<file path="src/rtl/noc_params.sv">
// Shared NoC types and sizes used by the router input unit.
package noc_params;

    localparam int unsigned VC_NUM  = 2;
    localparam int unsigned VC_SIZE = $clog2(VC_NUM);
    localparam int unsigned DATA_W  = 16;
    localparam int unsigned PORT_W  = 3;

    typedef enum logic [1:0] {HEAD, BODY, TAIL, HEADTAIL} flit_label_t;

    typedef enum logic [PORT_W-1:0] {LOCAL, NORTH, SOUTH, WEST, EAST} port_t;

    typedef enum logic [1:0] {IDLE, VA, SA} vc_state_t;

    typedef struct packed {
        flit_label_t         flit_label;
        logic [VC_SIZE-1:0]  vc_id;
        logic [DATA_W-1:0]   data;
    } flit_t;

    function automatic logic is_head(input flit_label_t l);
        return (l == HEAD) || (l == HEADTAIL);
    endfunction

    function automatic logic is_tail(input flit_label_t l);
        return (l == TAIL) || (l == HEADTAIL);
    endfunction

endpackage

</file>
<file path="src/rtl/vc_fifo.sv">
// Per-VC circular flit buffer: registered write, combinational head read.
module vc_fifo
    import noc_params::*;
#(
    parameter int unsigned BUFFER_SIZE = 8
) (
    input  logic  clk,
    input  logic  rst,
    input  logic  flush_i,
    input  logic  push_i,
    input  logic  pop_i,
    input  flit_t data_i,
    output flit_t data_o,
    output logic  is_empty_o,
    output logic  is_full_o
);

    localparam int unsigned PTR_W = $clog2(BUFFER_SIZE);
    localparam int unsigned CNT_W = PTR_W + 1;

    flit_t              mem_q [BUFFER_SIZE];
    logic [PTR_W-1:0]   wr_ptr_q, wr_ptr_d;
    logic [PTR_W-1:0]   rd_ptr_q, rd_ptr_d;
    logic [CNT_W-1:0]   count_q, count_d;
    logic               do_push, do_pop;

    assign is_empty_o = (count_q == '0);
    assign is_full_o  = (count_q == CNT_W'(BUFFER_SIZE));
    assign data_o     = mem_q[rd_ptr_q];

    // A push into a full buffer is only legal when a pop frees the slot in the same cycle.
    assign do_pop  = pop_i && !is_empty_o;
    assign do_push = push_i && (!is_full_o || do_pop);

    always_comb begin
        wr_ptr_d = wr_ptr_q;
        rd_ptr_d = rd_ptr_q;
        count_d  = count_q;
        if (flush_i) begin
            wr_ptr_d = '0;
            rd_ptr_d = '0;
            count_d  = '0;
        end else begin
            if (do_push) wr_ptr_d = wr_ptr_q + PTR_W'(1);
            if (do_pop)  rd_ptr_d = rd_ptr_q + PTR_W'(1);
            count_d = count_q + CNT_W'(do_push) - CNT_W'(do_pop);
        end
    end

    always_ff @(posedge clk or posedge rst) begin
        if (rst) begin
            wr_ptr_q <= '0;
            rd_ptr_q <= '0;
            count_q  <= '0;
        end else begin
            wr_ptr_q <= wr_ptr_d;
            rd_ptr_q <= rd_ptr_d;
            count_q  <= count_d;
        end
    end

    always_ff @(posedge clk) begin
        if (do_push && !flush_i) mem_q[wr_ptr_q] <= data_i;
    end

endmodule

</file>
<file path="src/rtl/vc_input_unit.sv">
// Router input unit: per-VC buffering and IDLE/VA/SA control, shared read mux and credit return.
module vc_input_unit
    import noc_params::*;
#(
    parameter int unsigned BUFFER_SIZE = 8
) (
    input  logic                            clk,
    input  logic                            rst,
    input  flit_t                           data_i,
    input  logic                            valid_i,
    input  port_t                           out_port_i,
    input  logic [VC_NUM-1:0]               vc_valid_i,
    input  logic [VC_NUM-1:0][VC_SIZE-1:0]  vc_new_i,
    input  logic [VC_NUM-1:0]               read_i,
    output flit_t                           data_o,
    output logic [VC_NUM-1:0][PORT_W-1:0]   out_port_o,
    output logic [VC_NUM-1:0][VC_SIZE-1:0]  downstream_vc_o,
    output logic [VC_NUM-1:0]               vc_request_o,
    output logic [VC_NUM-1:0]               switch_request_o,
    output logic [VC_NUM-1:0]               vc_allocatable_o,
    output logic                            credit_valid_o,
    output logic [VC_SIZE-1:0]              credit_vc_o,
    output logic [VC_NUM-1:0]               is_empty_o,
    output logic [VC_NUM-1:0]               is_full_o,
    output logic [VC_NUM-1:0]               error_o
);

    vc_state_t                       state_q [VC_NUM];
    vc_state_t                       state_d [VC_NUM];
    logic [VC_NUM-1:0]               end_packet_q, end_packet_d;
    logic [VC_NUM-1:0][PORT_W-1:0]   out_port_q, out_port_d;
    logic [VC_NUM-1:0][VC_SIZE-1:0]  dvc_q, dvc_d;
    logic [VC_NUM-1:0]               error_q, error_d;
    logic [VC_NUM-1:0]               alloc_q, alloc_d;
    logic                            credit_valid_q, credit_valid_d;
    logic [VC_SIZE-1:0]              credit_vc_q, credit_vc_d;

    flit_t                           fifo_head [VC_NUM];
    logic [VC_NUM-1:0]               fifo_empty, fifo_full;
    logic [VC_NUM-1:0]               push, flush, wr_hit, pop_ok, rd_err;
    logic                            multi_read;

    assign multi_read = (read_i & (read_i - VC_NUM'(1))) != '0;

    for (genvar g = 0; g < VC_NUM; g++) begin : g_vc
        assign wr_hit[g] = valid_i && (data_i.vc_id == VC_SIZE'(g));
        assign pop_ok[g] = read_i[g] && !multi_read && (state_q[g] == SA) && !fifo_empty[g];
        assign rd_err[g] = read_i[g] && !pop_ok[g];

        assign vc_request_o[g]     = (state_q[g] == VA);
        assign switch_request_o[g] = (state_q[g] == SA) && !fifo_empty[g];

        vc_fifo #(
            .BUFFER_SIZE (BUFFER_SIZE)
        ) u_fifo (
            .clk        (clk),
            .rst        (rst),
            .flush_i    (flush[g]),
            .push_i     (push[g]),
            .pop_i      (pop_ok[g]),
            .data_i     (data_i),
            .data_o     (fifo_head[g]),
            .is_empty_o (fifo_empty[g]),
            .is_full_o  (fifo_full[g])
        );
    end

    // Per-VC control: write acceptance, allocation handshakes and protocol checks.
    always_comb begin
        end_packet_d = end_packet_q;
        out_port_d   = out_port_q;
        dvc_d        = dvc_q;
        error_d      = rd_err;
        alloc_d      = '0;
        push         = '0;
        flush        = '0;
        for (int unsigned v = 0; v < VC_NUM; v++) begin
            state_d[v] = state_q[v];
            case (state_q[v])
                IDLE: begin
                    if (wr_hit[v]) begin
                        if (is_head(data_i.flit_label) && fifo_empty[v]) begin
                            push[v]         = 1'b1;
                            state_d[v]      = VA;
                            out_port_d[v]   = out_port_i;
                            end_packet_d[v] = is_tail(data_i.flit_label);
                        end else begin
                            error_d[v] = 1'b1;
                        end
                    end
                    if (vc_valid_i[v]) error_d[v] = 1'b1;
                end
                VA, SA: begin
                    if (wr_hit[v]) begin
                        if (!is_head(data_i.flit_label) && !end_packet_q[v]
                            && (!fifo_full[v] || pop_ok[v])) begin
                            push[v] = 1'b1;
                            if (is_tail(data_i.flit_label)) end_packet_d[v] = 1'b1;
                        end else begin
                            error_d[v] = 1'b1;
                        end
                    end
                    if (state_q[v] == VA) begin
                        if (vc_valid_i[v]) begin
                            dvc_d[v]   = vc_new_i[v];
                            state_d[v] = SA;
                        end
                    end else begin
                        if (vc_valid_i[v]) error_d[v] = 1'b1;
                        if (pop_ok[v] && is_tail(fifo_head[v].flit_label)) begin
                            state_d[v]      = IDLE;
                            end_packet_d[v] = 1'b0;
                            alloc_d[v]      = 1'b1;
                        end
                    end
                end
                default: begin
                    state_d[v]      = IDLE;
                    flush[v]        = 1'b1;
                    end_packet_d[v] = 1'b0;
                    error_d[v]      = 1'b1;
                    alloc_d[v]      = 1'b1;
                end
            endcase
        end
    end

    // Shared credit return: at most one pop per cycle since reads must be one-hot.
    always_comb begin
        credit_valid_d = 1'b0;
        credit_vc_d    = '0;
        for (int unsigned v = 0; v < VC_NUM; v++) begin
            if (pop_ok[v]) begin
                credit_valid_d = 1'b1;
                credit_vc_d    = VC_SIZE'(v);
            end
        end
    end

    // Output mux relabels the flit with its downstream VC.
    always_comb begin
        data_o = '0;
        for (int unsigned v = 0; v < VC_NUM; v++) begin
            if (read_i[v] && !multi_read) begin
                data_o       = fifo_head[v];
                data_o.vc_id = dvc_q[v];
            end
        end
    end

    always_ff @(posedge clk or posedge rst) begin
        if (rst) begin
            for (int unsigned v = 0; v < VC_NUM; v++) begin
                state_q[v]    <= IDLE;
                out_port_q[v] <= PORT_W'(LOCAL);
            end
            end_packet_q   <= '0;
            dvc_q          <= '0;
            error_q        <= '0;
            alloc_q        <= '0;
            credit_valid_q <= 1'b0;
            credit_vc_q    <= '0;
        end else begin
            for (int unsigned v = 0; v < VC_NUM; v++) begin
                state_q[v] <= state_d[v];
            end
            end_packet_q   <= end_packet_d;
            out_port_q     <= out_port_d;
            dvc_q          <= dvc_d;
            error_q        <= error_d;
            alloc_q        <= alloc_d;
            credit_valid_q <= credit_valid_d;
            credit_vc_q    <= credit_vc_d;
        end
    end

    assign out_port_o       = out_port_q;
    assign downstream_vc_o  = dvc_q;
    assign vc_allocatable_o = alloc_q;
    assign credit_valid_o   = credit_valid_q;
    assign credit_vc_o      = credit_vc_q;
    assign is_empty_o       = fifo_empty;
    assign is_full_o        = fifo_full;
    assign error_o          = error_q;

endmodule
</file>
<file path="config.mk">
export PLATFORM = ihp-sg13g2
export DESIGN_NAME = vc_input_unit
export DESIGN_NICKNAME = d
export VERILOG_FILES = /design/src/rtl/noc_params.sv /design/src/rtl/vc_fifo.sv /design/src/rtl/vc_input_unit.sv
export SDC_FILE = /design/constraint.sdc
export NUM_CORES = 1
export LEC_CHECK = 0
export ABC_AREA = 1
export BUFFER_PORTS_ARGS = -buffer_cell sg13g2_buf_2
export CORE_MARGIN = 24
export CORE_UTILIZATION = 46
export CTS_CLUSTER_SIZE = 7
export DETAILED_ROUTE_END_ITERATION = 12
export SLEW_MARGIN = 30
export SYNTH_ARGS = -nofsm -noshare
export SYNTH_HDL_FRONTEND = slang
export SYNTH_SLANG_ARGS = --single-unit
</file>
<file path="constraint.sdc">
create_clock -name clk -period 1.84 [get_ports clk]
set_clock_uncertainty 0.15 [all_clocks]
set_input_delay 0.276 -clock clk [delete_from_list [all_inputs] [get_ports clk]]
set_output_delay 0.276 -clock clk [all_outputs]
set_load 0.03 [all_outputs]
</file>
<file path="ihp-sg13g2_excerpts/config.mk">
# Excerpt of ihp-sg13g2/config.mk
# The design's config.mk overrides what is set with ?=.
export DONT_USE_CELLS += \
sg13g2_lgcp_1 \
sg13g2_sighold \
sg13g2_slgcp_1 \
sg13g2_dfrbp_2
export IO_PLACER_V ?= Metal2
export IO_PLACER_H ?= Metal3
export CORE_MARGIN ?= 17.5
export PLACE_DENSITY ?= 0.65
export MIN_ROUTING_LAYER    ?= Metal2
export MAX_ROUTING_LAYER    ?= Metal5
</file>
<file path="ihp-sg13g2_excerpts/tech.lef">
# Excerpt of ihp-sg13g2/lef/sg13g2_tech.lef
LAYER Metal1
  TYPE ROUTING ;
  DIRECTION HORIZONTAL ;
  PITCH 0.42 ;
  WIDTH 0.16 ;
END Metal1
LAYER Metal2
  TYPE ROUTING ;
  DIRECTION VERTICAL ;
  PITCH 0.48 ;
  WIDTH 0.20 ;
END Metal2
LAYER Metal3
  TYPE ROUTING ;
  DIRECTION HORIZONTAL ;
  PITCH 0.42 ;
  WIDTH 0.20 ;
END Metal3
LAYER Metal4
  TYPE ROUTING ;
  DIRECTION VERTICAL ;
  PITCH 0.48 ;
  WIDTH 0.20 ;
END Metal4
LAYER Metal5
  TYPE ROUTING ;
  DIRECTION HORIZONTAL ;
  PITCH 0.42 ;
  WIDTH 0.20 ;
END Metal5
# Excerpt of ihp-sg13g2/lef/sg13g2_stdcell.lef
SITE CoreSite
  CLASS CORE ;
  SIZE 0.48 BY 3.78 ;
END CoreSite
</file>
<file path="ihp-sg13g2_excerpts/setRC.tcl">
# Excerpt of ihp-sg13g2/setRC.tcl
# Resistance in kohm and capacitance in pF, per um of wire. Final timing uses extracted values instead.
set_layer_rc -layer Metal2 -resistance 2.53519E-03 -capacitance 1.69121E-04
set_layer_rc -layer Metal3 -resistance 1.54329E-03 -capacitance 1.82832E-04
set_layer_rc -layer Metal4 -resistance 6.31424E-04 -capacitance 1.66454E-04
set_layer_rc -layer Metal5 -resistance 6.84051E-04 -capacitance 8.57431E-05
set_wire_rc -signal -resistance 2.07259E-03 -capacitance 1.73072E-04
set_wire_rc -clock -resistance 2.48603E-03 -capacitance 1.44812E-04
</file>
<file path="ihp-sg13g2_excerpts/cells.lib">
/* Parts of the Liberty data used for synthesis and timing (excerpt, values as in the source). It
   holds, for a selection of cell families, the type with the most instances after synthesis of run
   1. Some cells of the worst setup path after layout of run 1 are included. Delay tables are given
   for some arcs of that path. The other tables are samples, cut to their first index points.
   Everything else is left out. */
/* ihp-sg13g2/lib/sg13g2_stdcell_typ_1p20V_25C.lib */
library (sg13g2_stdcell_typ_1p20V_25C) {
  delay_model : table_lookup;
  capacitive_load_unit (1,pf);
  leakage_power_unit : "1pW";
  time_unit : "1ns";
  voltage_unit : "1V";
  nom_temperature : 25;
  nom_voltage : 1.2;
  operating_conditions (sg13g2_stdcell_typ_1p20V_25C) {
    process : 1;
    temperature : 25;
    voltage : 1.2;
  }
  power_lut_template (POWER_7x7ds1) {
    variable_1 : input_transition_time;
    variable_2 : total_output_net_capacitance;
  }
  lu_table_template (TIMING_DELAY_7x7ds1) {
    variable_1 : input_net_transition;
    variable_2 : total_output_net_capacitance;
  }
  power_lut_template (passive_POWER_7x1ds1) {
    variable_1 : input_transition_time;
  }
  cell (sg13g2_buf_2) {
    area : 9.072;
    pin (X) {
      direction : "output";
      function : "A";
      timing () {
        related_pin : "A";
        timing_sense : positive_unate;
        timing_type : combinational;
        cell_rise (TIMING_DELAY_7x7ds1) {
          index_1 ("0.0186, 0.0966, 0.174, 0.3294, 0.6408, 1.263, 2.5074");
          index_2 ("0.001, 0.0468, 0.078, 0.1296, 0.216, 0.36, 0.6");
          values ( \
            "0.0560683, 0.126202, 0.169967, 0.241918, 0.362315, 0.562233, 0.895548", \
            "0.0935084, 0.164723, 0.20844, 0.280341, 0.400506, 0.601202, 0.934418", \
            "0.117733, 0.190429, 0.234213, 0.306203, 0.42641, 0.626761, 0.960431", \
            "0.152792, 0.229717, 0.272788, 0.344359, 0.46425, 0.664215, 0.997503", \
            "0.200937, 0.287749, 0.330368, 0.401223, 0.520785, 0.719891, 1.05289", \
            "0.26609, 0.368462, 0.411913, 0.48229, 0.601108, 0.800279, 1.13212", \
            "0.354724, 0.48041, 0.528316, 0.600564, 0.719995, 0.917843, 1.24889" \
          );
        }
      }
    }
    pin (A) {
      direction : "input";
      capacitance : 0.00261926;
    }
  }
  cell (sg13g2_dfrbpq_1) {
    area : 48.9888;
    cell_leakage_power : 510.516;
    pin (Q) {
      direction : "output";
      function : "IQ";
    }
    pin (CLK) {
      direction : "input";
      capacitance : 0.00276968;
      internal_power () {
        rise_power (passive_POWER_7x1ds1) {
          index_1 ("0.0186, 0.0966, 0.174");
          values ( \
            "0.0110468, 0.0106605, 0.0106869" \
          );
        }
      }
    }
    pin (D) {
      direction : "input";
      capacitance : 0.00141962;
    }
    pin (RESET_B) {
      direction : "input";
      capacitance : 0.00508666;
    }
    ff (IQ,IQN) {
      clear : "RESET_B'";
      clocked_on : "CLK";
      next_state : "D";
    }
  }
  cell (sg13g2_dfrbpq_2) {
    area : 50.8032;
    pin (Q) {
      direction : "output";
      function : "IQ";
      timing () {
        related_pin : "CLK";
        timing_sense : non_unate;
        timing_type : rising_edge;
        cell_rise (TIMING_DELAY_7x7ds1) {
          index_1 ("0.0186, 0.0966, 0.174, 0.3294, 0.6408, 1.263, 2.5074");
          index_2 ("0.001, 0.0468, 0.078, 0.1296, 0.216, 0.36, 0.6");
          values ( \
            "0.167479, 0.239245, 0.282804, 0.354412, 0.474129, 0.673521, 1.006", \
            "0.205028, 0.276785, 0.320311, 0.392013, 0.511729, 0.711206, 1.04357", \
            "0.230715, 0.302456, 0.345941, 0.417511, 0.537241, 0.736556, 1.0695", \
            "0.269105, 0.340814, 0.384362, 0.455974, 0.575667, 0.774967, 1.10725", \
            "0.3243, 0.396061, 0.439583, 0.511148, 0.630938, 0.830225, 1.16242", \
            "0.400433, 0.47233, 0.515871, 0.587529, 0.707205, 0.906748, 1.23883", \
            "0.502744, 0.575123, 0.618683, 0.690349, 0.810033, 1.00941, 1.34157" \
          );
        }
      }
    }
    pin (CLK) {
      direction : "input";
      capacitance : 0.00277906;
    }
    pin (D) {
      direction : "input";
      capacitance : 0.00142328;
    }
    pin (RESET_B) {
      direction : "input";
      capacitance : 0.00513072;
    }
    ff (IQ,IQN) {
      clear : "RESET_B'";
      clocked_on : "CLK";
      next_state : "D";
    }
  }
  cell (sg13g2_nand2_1) {
    area : 7.2576;
    cell_leakage_power : 81.2456;
    pin (Y) {
      direction : "output";
      function : "!(A*B)";
    }
    pin (A) {
      direction : "input";
      capacitance : 0.00288593;
    }
    pin (B) {
      direction : "input";
      capacitance : 0.00297812;
    }
  }
  cell (sg13g2_o21ai_1) {
    area : 9.072;
    cell_leakage_power : 126.64;
    pin (Y) {
      direction : "output";
      function : "!((A1+A2)*B1)";
      internal_power () {
        related_pin : "B1";
        rise_power (POWER_7x7ds1) {
          index_1 ("0.0186, 0.0966, 0.174");
          index_2 ("0.001, 0.0234");
          values ( \
            "0.00172614, 0.00224959", \
            "0.00156982, 0.00200902", \
            "0.00172095, 0.00186158" \
          );
        }
      }
    }
    pin (A1) {
      direction : "input";
      capacitance : 0.00337155;
    }
    pin (A2) {
      direction : "input";
      capacitance : 0.0033406;
    }
    pin (B1) {
      direction : "input";
      capacitance : 0.00320963;
    }
  }
}
</file>
The excerpt's cells in the synthesized netlist of run 1
{"cell_type": "o21ai_1", "count": 341, "area_um2": 3093.6}
{"cell_type": "dfrbpq_1", "count": 328, "area_um2": 16068.3}
{"cell_type": "nand2_1", "count": 291, "area_um2": 2112.0}
{"cell_type": "buf_2", "count": 2, "area_um2": 18.1}
{"cell_type": "other types (24)", "count": 876, "area_um2": 8194.5}
{"cell_type": "total", "count": 1838, "area_um2": 29486.5}

Cell delays on the worst setup path of the routed design of run 1
With extracted wires. A load is pins plus wire; the timer also models wire resistance, so a delay can differ from the table's value at that load.
{"block": "layout_path_start", "kind": "register -> output", "launch_clk_at_ns": 0.3198}
{"cell_type": "dfrbpq_2", "arc": "CLK->Q", "edge_in_out": "rise->rise", "wire_delay_in_ns": 0.0000, "in_slew_ns": 0.0254, "fanout": 2, "load_cap_pF": 0.0212, "arc_delay_ns": 0.2023}
{"cell_type": "inv_4", "arc": "A->Y", "edge_in_out": "rise->fall", "wire_delay_in_ns": 0.0003, "in_slew_ns": 0.0552, "fanout": 4, "load_cap_pF": 0.0504, "arc_delay_ns": 0.0600}
{"cell_type": "buf_16", "arc": "A->X", "edge_in_out": "fall->fall", "wire_delay_in_ns": 0.0012, "in_slew_ns": 0.0512, "fanout": 5, "load_cap_pF": 0.0592, "arc_delay_ns": 0.0889}
{"cell_type": "buf_16", "arc": "A->X", "edge_in_out": "fall->fall", "wire_delay_in_ns": 0.0008, "in_slew_ns": 0.0273, "fanout": 8, "load_cap_pF": 0.0678, "arc_delay_ns": 0.0785}
{"cell_type": "buf_1", "arc": "A->X", "edge_in_out": "fall->fall", "wire_delay_in_ns": 0.0021, "in_slew_ns": 0.0282, "fanout": 1, "load_cap_pF": 0.0043, "arc_delay_ns": 0.0648}
{"cell_type": "o21ai_1", "arc": "A2->Y", "edge_in_out": "fall->rise", "wire_delay_in_ns": 0.0000, "in_slew_ns": 0.0234, "fanout": 1, "load_cap_pF": 0.0065, "arc_delay_ns": 0.0991}
{"cell_type": "a21oi_1", "arc": "B1->Y", "edge_in_out": "rise->fall", "wire_delay_in_ns": 0.0001, "in_slew_ns": 0.0979, "fanout": 1, "load_cap_pF": 0.0042, "arc_delay_ns": 0.0551}
{"cell_type": "o21ai_1", "arc": "A1->Y", "edge_in_out": "fall->rise", "wire_delay_in_ns": 0.0000, "in_slew_ns": 0.0460, "fanout": 1, "load_cap_pF": 0.0079, "arc_delay_ns": 0.1254}
{"cell_type": "nand3_1", "arc": "A->Y", "edge_in_out": "rise->fall", "wire_delay_in_ns": 0.0001, "in_slew_ns": 0.1118, "fanout": 1, "load_cap_pF": 0.0045, "arc_delay_ns": 0.0963}
{"cell_type": "o21ai_1", "arc": "A1->Y", "edge_in_out": "fall->rise", "wire_delay_in_ns": 0.0000, "in_slew_ns": 0.0747, "fanout": 1, "load_cap_pF": 0.0113, "arc_delay_ns": 0.1605}
{"cell_type": "buf_2", "arc": "A->X", "edge_in_out": "rise->rise", "wire_delay_in_ns": 0.0002, "in_slew_ns": 0.1539, "fanout": 1, "load_cap_pF": 0.0334, "arc_delay_ns": 0.1622}
{"block": "layout_path_end", "t_arrival_ns": 1.5181, "required_ns": 1.4140, "slack_ns": -0.1041}

==> results of run 1 <==
-- through the flow --
step | std cells | area [sq um]
6_report | 2380 | 36300
3_3_place_gp | 2272 | 32400
5_1_grt | 2380 | 36300
3_5_place_dp | 2272 | 32400
2_1_floorplan | 2125 | 31600
4_1_cts | 2354 | 35700
-- per-layer routing --
layer / part of all wire, % / vias to the layer above / wire length [microns] / global-route usage (%)
Metal1: - / 7086 / - / -
Metal4: 2.1 / 2 / 1240 / 0.0331
Metal2: 53 / 6096 / 31600 / 20.4
Metal5: 0.033 / - / 20 / 0
Metal3: 45 / 226 / 27000 / 14.0
-- worst paths after layout --
| check | start | endpoint | slack, ns | cells after the start |
|---|---|---|---|---|
| worst max-delay path | g_vc[0].u_fifo.rd_ptr_q[2] | data_o[10] | -0.10 | 10 |
| worst min-delay path | data_i[5] | g_vc[1].u_fifo.mem_q[1][5] | 0.03 | 3 |
| worst max register to register | state_q[1] | g_vc[1].u_fifo.mem_q[3][8] | 0.09 | 15 |
| worst min register to register | g_vc[0].u_fifo.mem_q[3][5] | g_vc[0].u_fifo.mem_q[3][5] | 0.14 | 2 |
| max in group asynchronous | rst | g_vc[0].u_fifo.wr_ptr_q[2] | 1.00 | 4 |
| min in group asynchronous | rst | credit_vc_o | 0.15 | 2 |
-- synth_stat cells --
| library cell | instances | area [sq um] |
|---|---|---|
| sg13g2_nand2b_1 | 6 | 54.4 |
| sg13g2_inv_2 | 1 | 7.26 |
| sg13g2_buf_1 | 85 | 617 |
| sg13g2_a21o_1 | 2 | 25.4 |
| sg13g2_xnor2_1 | 7 | 102 |
| sg13g2_buf_2 | 2 | 18.1 |
| sg13g2_nand2_1 | 291 | 2110 |
| sg13g2_dfrbpq_1 | 328 | 16100 |
| sg13g2_mux2_1 | 1 | 18.1 |
| sg13g2_a22oi_1 | 30 | 325 |
| sg13g2_o21ai_1 | 341 | 3090 |
| sg13g2_nor3_2 | 4 | 65.3 |
| sg13g2_nand2b_2 | 2 | 29.0 |
| sg13g2_tiehi | 1 | 7.26 |
| sg13g2_nand3_1 | 101 | 916 |
| sg13g2_inv_4 | 2 | 21.8 |
| sg13g2_nor2_2 | 8 | 87.1 |
| sg13g2_nor3_1 | 20 | 181 |
| sg13g2_nor2_1 | 117 | 849 |
| sg13g2_a21oi_1 | 203 | 1840 |
| sg13g2_buf_4 | 22 | 319 |
| sg13g2_inv_1 | 171 | 931 |
| sg13g2_nand4_1 | 2 | 21.8 |
| sg13g2_xor2_1 | 4 | 58.1 |
| sg13g2_buf_8 | 59 | 1390 |
| sg13g2_buf_16 | 1 | 45.4 |
| sg13g2_nand2_2 | 19 | 207 |
| sg13g2_nor2b_1 | 8 | 72.6 |
-- power by group through the flow --
stage / Combinational, W / Clock [W] / Sequential (W)
after floorplan: 0.00423 / 0 / 0.0136
after global placement: 0.00604 / 0 / 0.0138
after detailed placement: 0.00617 / 0 / 0.0138
after CTS: 0.00688 / 0.00632 / 0.0138
after global routing: 0.00796 / 0.00659 / 0.0140
final: 0.00723 / 0.00628 / 0.0138
-- timing repair --
item | 4_1_cts | 5_1_grt
hold endpoints to repair | 27 | 1
endpoints found under the setup margin | 18 | 180
resized for setup | 92 | 54
setup buffers | 5 | 25
hold buffers | 19 | 1
pin swaps | 49 | 50
-- sequential cells by signal (all words and copies together), names as in the netlist --
signal	flops
downstream_vc_o	2
error_o	2
g_vc.u_fifo.mem_q	288
credit_valid_o	1
state_q	4
credit_vc_o	1
out_port_o	6
g_vc.u_fifo.count_q	8
vc_allocatable_o	2
g_vc.u_fifo.wr_ptr_q	6
g_vc.u_fifo.rd_ptr_q	6
end_packet_q	2
-- cells by family after synthesis --
logic type,after synthesis
muxes,1
and+or+nand+nor,578
DFF,328
AOI/OAI and AO/OA,576
xor gates and xnor gates,11
buffers and inverters,343
other,1
-- worst max-delay path: cells and delay by family, from the launching register on --
kind,cells,cell delay (ns)
flops,1,0.20
simple gates,1,0.10
compound gates,4,0.45
buf+inv,5,0.45
-- area by class of cell --
| cell class | instances | area (sq um) | share of cell area [%] |
|---|---|---|---|
| multi-input cells | 1166 | 10200 | 28.1 |
| clock inverters | 1 | 5.44 | 0.0150 |
| flip-flops and latches | 328 | 16100 | 44.3 |
| clock buffers | 57 | 2390 | 6.58 |
| tie cells | 288 | 2090 | 5.76 |
| repair buffers | 366 | 4560 | 12.6 |
| inverters | 174 | 978 | 2.69 |
==> flow_results.org, run 1 <==
** Critical path
- List of cells traversed by the critical path :: inv_4, buf_16, buf_16, buf_1, o21ai_1, a21oi_1, o21ai_1, nand3_1, o21ai_1, buf_2
- Most numerous cell on the critical path :: sg13g2_o21ai_1
- Data on the critical path arrives at its endpoint at 1.52 ns.
- The worst setup path is launched from a flip-flop.
- Along the worst path, the maximum fanout reaches 8.
- Delay of the slowest cell on the worst path :: 0.20 ns
- The critical path is of the flip-flop to output pin type.
- Kind of end point of the critical path :: output pin
- The largest individual stage delay along the critical path comes from the cell sg13g2_dfrbpq_2.
- At the worst endpoint, the required time is 1.41 ns.

** Power
- Of the total power, registers draw 50.6%.
- Net switching is 25.9% of the power.
- Clock network fraction of total power :: 23.0%
- Internal power comes to 0.0203 W.
- Switching power :: 0.00709 W
- Combinational cell fraction of total power :: 26.5%
- Power density over the cells :: 753 nW/um^2
- Leakage power :: 1910 nW
- IR drop worst, VDD :: 24,600 uV
- After layout, the design draws a total of 0.0273 W.

** Layout
- The library cells used most frequently in the layout, excluding fill and tap cells, are sg13g2_o21ai_1 (341), sg13g2_dfrbpq_1 (320), sg13g2_tiehi (288).
- Share of post-route cells with drive strength above 1 :: 14.9%
- Finished Core Util :: 57.5%
- The filler cells instantiated in the layout total 3,423.
- The net count of the finished layout is 2,411.
- Final antenna diode count :: 0
- Relative area change from synthesis to final layout :: 23.1%
- The library cell used most frequently in the layout, excluding fill and tap cells, is sg13g2_o21ai_1.

** Global routing
- The number of antenna violations at the first check in global routing came to 0.
- GRT Util Overall :: 8.46%
- Global-route wire length before repair :: 91,000 microns
- Entering global routing, the biggest net connects 9 pins.
- For this run the aggregate overflow at the end of global routing stands at 0.
- The via count of the first global-routing pass is 13,500.

** Timing
- Count of endpoints failing hold in the final timing report :: 0
- Total negative slack for setup checks :: -0.932 ns
- The max-fanout violation count is 0.
- Remaining max-slew budget at the tightest pin :: 89.6%
- Pins over their slew limit :: 0
- Achievable frequency :: 514 MHz
- Setup Viol. Count Final :: 16
- Min Clock Period, post-route :: 1.94 ns
- For the pin with the worst max-slew slack, the measured transition is 0.260 ns.
- Hold timing on the final database bottoms out at a slack of 0.0323 ns.
- Setup repair after global routing could not meet its margin everywhere.
- Share of the clock period used by the worst path :: 106%
- After layout, the worst setup slack is -0.104 ns.

** Run status
- Violations in the final reports :: setup timing
- Run status :: finished, violations left

** Synthesis
- Combinational family with the most area after synthesis :: compound AO/OA/AOI/OAI gates
- Counting flops and latches in the post-synthesis netlist gives 328.
- The mapped netlist covers 29,500 sq um.
- Part of the Yosys area used for sequential elements :: 54.5%
- After Yosys synthesis, and, or, nand and nor cells account for 15.6% of the synthesized area.
- After synthesis, the share of cell area in mux cells is 0.0615%.
- After Yosys synthesis, XOR and XNOR cells account for 0.541% of the synthesized area.
- Counting every instance in the synthesized netlist gives 1,838.
- Post-synthesis cell type count :: 28
- Fraction of the mapped netlist area in compound gates :: 17.9%
- For this run, the number of Yosys warnings is 1.
- Avg Inst Size Synth :: 16.0 sq um

** Detailed routing
- Number of detailed-routing iterations run before antenna repair :: 5
- In this run, the number of DRC markers left after iteration 0 of detailed routing was 706.
- Via count :: 13,400
- In this run the remaining antenna-violating nets after routing total 0.
- The final layout contains routed wiring with a total length of 59,900 microns.
- After detailed routing, the average wire length per cell comes to 25.2 microns.
- Final routed DRC violation total :: 0
- After detailed routing, the number of vias per cell comes to 5.63.

** Clock network
- Clock insertion delay at the later pin of the skew report :: 0.32 ns
- Counting along the longest clock path gives a buffer depth of 3.
- Clock tree synthesis inserted a total of 56 buffers.
- The cell sitting at the root of the clock tree is a sg13g2_buf_8.
- TritonCTS built the clock tree.
- Clock Pin Slew Worst Setup and Hold Paths :: 0.03 ns
- Clock tree synthesis found a total of 328 sinks.
- The clock tree synthesis step divided the H-tree into 3 levels.

** Floorplanning
- The flow inserted 0 tap cells.
- Area of the placeable core :: 63,100 sq um
- Starting utilization of the core area :: 46.7%
- Placement Rows :: 66
- Top Ports :: 72
- The die is 301 microns wide.
- Vertical extent of the die :: 301 microns
- Overall die area :: 90,700 sq um

** Place
- Buffers placed on the I/O ports in this run total 71.
- Placer's final routability congestion estimate :: 0.512
- Pre-CTS worst setup slack :: -0.117 ns
- Placed wire-length estimate :: 45,500 microns

** Min path
- Path class of the lowest-slack min-delay path :: input pin to flip-flop

** Flow run
- Across the run, the number of max-cap violations was 0.
Power figures use the tool's default switching activity.
==> run 2: changes to the inputs <==
--- a/config.mk
+++ b/config.mk
@@ -11,6 +11,7 @@
 export CORE_UTILIZATION = 46
 export CTS_CLUSTER_SIZE = 7
 export DETAILED_ROUTE_END_ITERATION = 12
+export SETUP_SLACK_MARGIN = 0.1
 export SLEW_MARGIN = 30
 export SYNTH_ARGS = -nofsm -noshare
 export SYNTH_HDL_FRONTEND = slang
==> flow_results.org, run 2 (same netlist as run 1, synthesis figures left out) <==
** Run status
- Run status :: finished, violations left
- The checks that failed: setup timing.

** Timing
- RSZ-0062 raised after global routing :: yes
- The final critical delay including setup and external delays came to 1.94 ns (-0.00216 ns).
- Fin Hold WS :: 0.0343 ns (+0.00206 ns)
- The tightest slew margin relative to the limit came to 90.5% (+0.88 points).
- The post-layout worst setup margin is -0.102 ns (+0.00216 ns).
- Pins over their slew limit :: 0 (unchanged)
- The max-fanout violation count was 0 (unchanged).
- The final clock period utilization by the worst path is 106% (-0.12 points).
- The number of failing setup endpoints in the final timing report came to 15 (-1).
- Count of endpoints failing hold in the final timing report :: 0 (unchanged)
- Achievable frequency :: 515 MHz (+0.11%)
- The transition at the pin with the smallest max-transition slack was 0.238 ns (-0.0220 ns).

** Power
- Register share of total power :: 50.3% (-0.3 points)
- The cell-internal power came to 0.0203 W (+0.48%).
- IR drop worst, VDD :: 24,900 uV (+1.2%)
- The power density normalized to cell area is 744 nW/um^2 (-1.3%).
- The net switching fraction of the power is 26.0% (+0.082 points).
- The proportion of power drawn by combinational gates is 26.9% (+0.4 points).
- Leakage power :: 1890 nW (-1.2%)
- Switching power :: 0.00715 W (+0.91%)
- Clock network fraction of total power :: 22.9% (about the same)
- The power after layout is 0.0275 W (+0.60%).

** Layout
- Register containing the most flip-flops in the final layout :: g_vc.u_fifo.mem_q
- Leaving out fill and tap cells, the most frequent cells in the layout are sg13g2_o21ai_1 (341), sg13g2_dfrbpq_1 (313), sg13g2_tiehi (288).
- Layout net count :: 2,444 (+1.4%)
- Final antenna diode count :: 0 (unchanged)
- The flip-flop count of the largest register after layout was 288 (unchanged).
- The fraction of final layout cells sized beyond drive strength 1 was 16.5% (+1.5 points).
- The total of fill cells in the finished design was 3,361 (-1.8%).
- FF+latch area :: 16,100 sq um (about the same)
- Relative area change from synthesis to final layout :: 25.4%
- The area of the multi-input gates was 10,300 sq um (+0.61%).
- Finished Cell Area :: 37,000 sq um (+1.9%)
- The end-of-flow core utilization came to 58.6% (+1.1 points).
- Leaving out fill and tap cells, the most frequent cell in the layout is sg13g2_o21ai_1.
- Regs by FF count :: g_vc.u_fifo.mem_q x288, g_vc.u_fifo.count_q x8

** Critical path
- The critical path data required time is 1.41 ns (about the same).
- The worst setup path is launched from a flip-flop.
- The largest fanout on the critical path is 8 (unchanged).
- The data arrival time of the worst path was 1.52 ns (about the same).
- The critical path is of the flip-flop to output pin type.
- Kind of end point of the critical path :: output pin

** Clock network
- Clock insertion delay at the later pin of the skew report :: 0.32 ns (about the same)
- The number of CTS-inserted buffers is 56 (unchanged).
- CTS tree :: done
- Clock tree buffer depth :: 3 (unchanged)
- The level count of the clock H-tree was 3 (unchanged).
- Number of clock sinks :: 328 (unchanged)
- The root buffer cell chosen for the clock tree is sg13g2_buf_8.
- The clock transition time at the flip-flop clock pins of the worst setup and hold paths came to 0.03 ns (about the same).

** Place
- Placer's final routability congestion estimate :: 0.512 (unchanged)
- Pre-CTS worst setup slack :: -0.117 ns (unchanged)
- Port Buffer Count :: 71 (unchanged)
- Placed wire-length estimate :: 45,500 microns (unchanged)
- Post-place instance area :: 32,400 sq um (unchanged)

** Global routing
- The pin count of the biggest net entering global routing was 9 (unchanged).
- Global-route wire length before repair :: 91,400 microns (+0.48%)
- The residual overflow from global routing is 0 (unchanged).
- The number of antenna violations at the first check in global routing came to 0 (unchanged).
- GRT Util Overall :: 8.50% (+0.039 points)
- The via count of the first global-routing pass was 13,500 (+0.27%).

** Detailed routing
- Final routed DRC violation total :: 0 (unchanged)
- The detail-routed via count per cell came to 5.67 (+0.66%).
- The Metal3 routed wirelength was 27,200 microns (+0.73%).
- The wire length per cell is 25.1 microns (-0.27%).
- The routed wire length is 60,500 microns (+1.1%).
- Via count :: 13,700 (+2.1%)
- The remaining number of nets flagged by the antenna check after routing was 0 (unchanged).
- The highest layer touched by signal routing is Metal5.
- The wire length on Metal4 is 1500 microns (+21%).
- Violation count after the first detailed-route iteration :: 743 (+5.2%)
- The first-pass detailed-route iteration total came to 5 (unchanged).
- Wl on Metal2 :: 31,800 microns (+0.72%)

** Floorplanning
- The chip width is 301 microns (unchanged).
- The height of the die came to 301 microns (unchanged).
- The area of the core region came to 63,100 sq um (unchanged).
- The number of ports placed on the die boundary came to 72 (unchanged).
- The die outline area came to 90,700 sq um (unchanged).
- Tap cells :: 0 (unchanged)
- The effective utilization at floorplan came to 46.7% (unchanged).
- Placement Rows :: 66 (unchanged)

** Flow run
- The max-cap violation count was 0 (unchanged).

** Min path
- The tightest min-delay check is of the input pin to flip-flop type.
==> run 2: cell types whose count changed in the layout (fill, tap and decap cells not counted), sizes merged <==
cell	change
buf	+33
==> run 2: layout make-up <==
type	instances	share of cell area, %
Tie cell	288	5.65
Inverter	174	2.66
Multi-Input combinational cell	1166	27.7
Sequential cell	328	43.5
Timing Repair Buffer	399	14.0
Clock buffer	57	6.46
Clock inverter	1	0.0147
==> run 2: power by group through the flow <==
stage	sequential, W	clock, W	combinational [W]
after floorplan	0.0136	0	0.00423
final	0.0138	0.00628	0.00739
after global placement	0.0138	0	0.00604
after detailed placement	0.0138	0	0.00617
after global routing	0.0140	0.00659	0.00812
after CTS	0.0138	0.00632	0.00697
==> run 2: final timing paths <==
path                                            start                          to  slack (ns)  depth (start not counted)
max                        g_vc[0].u_fifo.rd_ptr_q[2]                  data_o[14]       -0.10                         10
min                                         data_i[5]  g_vc[1].u_fifo.mem_q[1][5]        0.03                          3
max reg2reg                                state_q[1]  g_vc[1].u_fifo.mem_q[7][1]        0.12                         15
min reg2reg                g_vc[0].u_fifo.mem_q[3][5]  g_vc[0].u_fifo.mem_q[3][5]        0.14                          2
max in group asynchronous                         rst               out_port_o[2]        1.00                          4
min in group asynchronous                         rst                 credit_vc_o        0.15                          2
==> run 2: stage by stage <==
stage	setup TNS [ns]	instances
2_1_floorplan	0	2125
3_3_place_gp	-0.995	2272
3_5_place_dp	-1.57	2272
4_1_cts	-1.39	2361
5_1_grt	-2.91	2413
6_report	-0.836	2413
==> run 2: repair_timing <==
item | in CTS | in global routing
hold buffers | 19 | 1
endpoints found under the setup margin | 90 | 278
gates resized for setup | 112 | 102
setup buffers | 12 | 51
hold endpoints to repair | 29 | 1
pin swaps | 53 | 64
==> run 2: layer usage <==
metal,GRT usage (%),vias up
Metal4,0.0616,2
Metal1,-,7149
Metal2,20.5,6297
Metal3,14.1,238
Metal5,0,-
==> run 2: critical path, stage by stage (launching register included) <==
cell and delay (ns):
sg13g2_dfrbpq_2 0.20, sg13g2_inv_4 0.06, sg13g2_buf_16 0.09, sg13g2_buf_16 0.08, sg13g2_buf_16 0.07, sg13g2_o21ai_1 0.09, sg13g2_a21oi_1 0.05, sg13g2_o21ai_1 0.13
sg13g2_nand3_1 0.11, sg13g2_o21ai_1 0.15, sg13g2_buf_2 0.16
==> run 3: changes to the inputs <==
--- a/config.mk
+++ b/config.mk
@@ -7,10 +7,13 @@
 export LEC_CHECK = 0
 export ABC_AREA = 1
 export BUFFER_PORTS_ARGS = -buffer_cell sg13g2_buf_2
+export CELL_PAD_IN_SITES_DETAIL_PLACEMENT = 0
+export CELL_PAD_IN_SITES_GLOBAL_PLACEMENT = 1
 export CORE_MARGIN = 24
 export CORE_UTILIZATION = 46
 export CTS_CLUSTER_SIZE = 7
 export DETAILED_ROUTE_END_ITERATION = 12
+export PLACE_DENSITY_LB_ADDON = 0.12
 export SETUP_SLACK_MARGIN = 0.1
 export SLEW_MARGIN = 30
 export SYNTH_ARGS = -nofsm -noshare
==> constraint.sdc (replaced) <==
create_clock -name clk -period 2.3 [get_ports clk]
set_clock_uncertainty 0.15 [all_clocks]
set_input_delay 0.345 -clock clk [delete_from_list [all_inputs] [get_ports clk]]
set_output_delay 0.345 -clock clk [all_outputs]
set_load 0.03 [all_outputs]
==> flow_results.org, run 3 (same netlist as run 1, synthesis figures left out) <==
** Timing
- Pins over their fanout limit :: 0 (unchanged)
- The tightest slew margin relative to the limit was 88.1% (-2.4 points).
- Share of the clock period used by the worst path :: 91.2%
- The setup TNS after final layout came to 0 ns (+0.836 ns).
- Transition time at the pin with the least slew margin :: 0.298 ns (+0.0593 ns)
- For the finished layout, the period the worst path requires is 2.10 ns.
- Fin Hold WS :: 0.0477 ns (+0.0133 ns)
- Setup repair after global routing could not meet its margin everywhere.
- Pins over their slew limit :: 0 (unchanged)
- Count of endpoints failing hold in the final timing report :: 0 (unchanged)
- Timing would allow up to 477 MHz.
- The number of failing setup endpoints in the final timing report was 0 (-15).

** Critical path
- Worst setup startpoint :: g_vc[0].u_fifo.rd_ptr_q[2]
- Worst setup slack for register-to-register paths :: 0.42 ns (+0.30 ns)
- The count of cells along the worst register-to-register path came to 14 (-1).
- Capture instance of the worst register-to-register path :: g_vc[0].u_fifo.mem_q[0][13]
- Type of origin of the critical path :: flip-flop
- The critical path is of the flip-flop to output pin type.
- The data arrival time of the worst path came to 1.60 ns (+0.08 ns).
- Worst R2R Start :: state_q[3]
- Largest fanout of any net on the critical path :: 7 (-1)
- CP required :: 1.80 ns (+0.39 ns)
- Kind of end point of the critical path :: output pin

** Place
- The number of placed instances, taps included was 2,236 (-1.6%).
- The global placement routability congestion is 0.508 (-0.68%).
- The standard cell area after detailed placement came to 31,700 sq um (-2.2%).
- Port Buffer Count :: 71 (unchanged)
- The post-detailed-placement half-perimeter wirelength came to 45,400 microns (-0.19%).

** Min path
- The tightest min-delay check is of the input pin to flip-flop type.
- Hold Path Depth :: 2 (-1)
- Capture endpoint of the worst hold path :: state_q[0]
- Source of the worst hold timing path :: vc_valid_i[1]

** Flow run
- The max-cap violation count is 0 (unchanged).

** Floorplanning
- The area of the core region was 63,100 sq um (unchanged).
- Vertical extent of the die :: 301 microns (unchanged)
- Placement Rows :: 66 (unchanged)
- The total number of tap cells was 0 (unchanged).
- The die outline area is 90,700 sq um (unchanged).
- The effective utilization at floorplan was 46.7% (unchanged).
- Top Ports :: 72 (unchanged)
- The chip width is 301 microns (unchanged).

** Clock network
- The tree is rooted in a sg13g2_buf_8.
- Clock Pin Slew Worst Setup and Hold Paths :: 0.02 ns (about the same)
- CTS tree :: done
- CTS hold repair buffers :: 0 (-19)
- Number of clock sinks :: 328 (unchanged)
- Clock tree buffer depth :: 3 (unchanged)
- The clock insertion delay at the later pin of the skew report is 0.32 ns (about the same).
- The level count of the clock H-tree came to 3 (unchanged).
- Number of clock buffers inserted by TritonCTS :: 56 (unchanged)

** Detailed routing
- Final routed DRC violation total :: 0 (unchanged)
- The remaining number of nets flagged by the antenna check after routing is 0 (unchanged).
- The routed wire length was 58,600 microns (-3.2%).
- Number of detailed-routing iterations run before antenna repair :: 5 (unchanged)
- Via count :: 13,000 (-5.2%)
- The wire length per cell is 25.5 microns (+1.6%).
- The detail-routed via count per cell is 5.65 (-0.45%).
- Violation count after the first detailed-route iteration :: 603 (-19%)

** Layout
- Ranked by flip-flop count, first place goes to g_vc.u_fifo.mem_q.
- The final net count was 2,329 (-4.7%).
- Finished Core Util :: 54.3% (-4.3 points)
- Finished Cell Area :: 34,300 sq um (-7.3%)
- Leaving out fill and tap cells, the most frequent cells in the layout are sg13g2_o21ai_1 (341), sg13g2_dfrbpq_1 (323), sg13g2_nand2_1 (291).
- Compared with the post-synthesis result, the final layout area differs by 16.3%.
- Regs by FF count :: g_vc.u_fifo.mem_q x288, g_vc.u_fifo.count_q x8
- Share of post-route cells with drive strength above 1 :: 11.4% (-5.0 points)
- Final antenna diode count :: 0 (unchanged)
- The flip-flop count of the largest register after layout is 288 (unchanged).
- The total of fill cells in the finished design came to 3,587 (+6.7%).
- Leaving out fill and tap cells, the most frequent cell in the layout is sg13g2_o21ai_1.
- Final Instance Count excl. Fillers :: 2,298 (-4.8%)

** Global routing
- The number of antenna violations at the first check in global routing was 0 (unchanged).
- Global-route wire length before repair :: 90,700 microns (-0.78%)
- The via count of the first global-routing pass came to 13,400 (-1.1%).
- GRT Util Overall :: 8.48% (-0.023 points)
- The pin count of the biggest net entering global routing came to 9 (unchanged).
- The residual overflow from global routing is 0 (unchanged).

** Power
- The total leakage power came to 1980 nW (+4.6%).
- The power density normalized to cell area came to 612 nW/um^2 (-18%).
- The worst IR drop on VDD is 13,900 uV (-44%).

** Run status
- Run status :: finished, final reports clean
==> run 3: cell count changes in the layout (fill, tap and decap cells not counted), sizes merged <==
| cell | before | now |
|---|---|---|
| buf | 436 | 341 |
| dlygate4sd3 | 20 | 0 |
==> run 3: routing by layer <==
| metal | global-route usage (%) | share of wire (%) | vias to the layer above | routed length [microns] |
|---|---|---|---|---|
| Metal2 | 19.6 | 51 | 5894 | 30000 |
| Metal1 | - | - | 6924 | - |
| Metal5 | 0 | 0 | - | 0 |
| Metal4 | 0.0426 | 1.6 | 0 | 914 |
| Metal3 | 14.7 | 47 | 157 | 27700 |
==> run 3: through the flow <==
stage | total power (W) | setup slack [ns]
3_3_place_gp | 0.0157 | 0.191
5_1_grt | 0.0220 | 0.0716
3_5_place_dp | 0.0158 | 0.193
4_1_cts | 0.0209 | 0.0926
6_report | 0.0210 | 0.202
2_1_floorplan | 0.0143 | 0.559
==> run 3: worst max path at each step <==
stage,depth (start not counted),slack (ns),to
2_1_floorplan,8,0.56,data_o[15]
3_3_place_gp,8,0.19,data_o[18]
3_5_place_dp,8,0.19,data_o[18]
4_1_cts,9,0.09,data_o[2]
5_1_grt,10,0.07,data_o[4]
6_report,10,0.20,data_o[4]
==> run 3: what timing repair did <==
item                                    in CTS  in global routing
pin swaps                                    2                 27
endpoints found under the setup margin      18                 18
gates resized for setup                     14                 40
setup buffers                                2                  2
==> run 3: critical path: stages, from the launching register on <==
cell and delay [ns]:
sg13g2_dfrbpq_2 0.22, sg13g2_inv_4 0.06, sg13g2_buf_4 0.09, sg13g2_buf_4 0.09, sg13g2_buf_1 0.08, sg13g2_o21ai_1 0.10
sg13g2_a21oi_1 0.06, sg13g2_o21ai_1 0.18, sg13g2_nand3_1 0.15, sg13g2_o21ai_1 0.12, sg13g2_buf_2 0.14
==> run 3: layout make-up <==
cell class                      instances  area, sq um  area share (%)
Sequential cell                       328        16100            46.9
Multi-Input combinational cell       1166        10100            29.4
Timing Repair Buffer                  284         2680            7.82
Clock buffer                           57         2390            6.97
Tie cell                              288         2090            6.10
Inverter                              174          980            2.86
Clock inverter                          1         5.44          0.0159
==> run 3: power breakdown <==
part           switching [W]  total (W)  internal [W]
Sequential          0.000683     0.0110        0.0104
Clock                0.00172    0.00502       0.00330
Combinational        0.00304    0.00491       0.00187
Total                0.00544     0.0210        0.0155
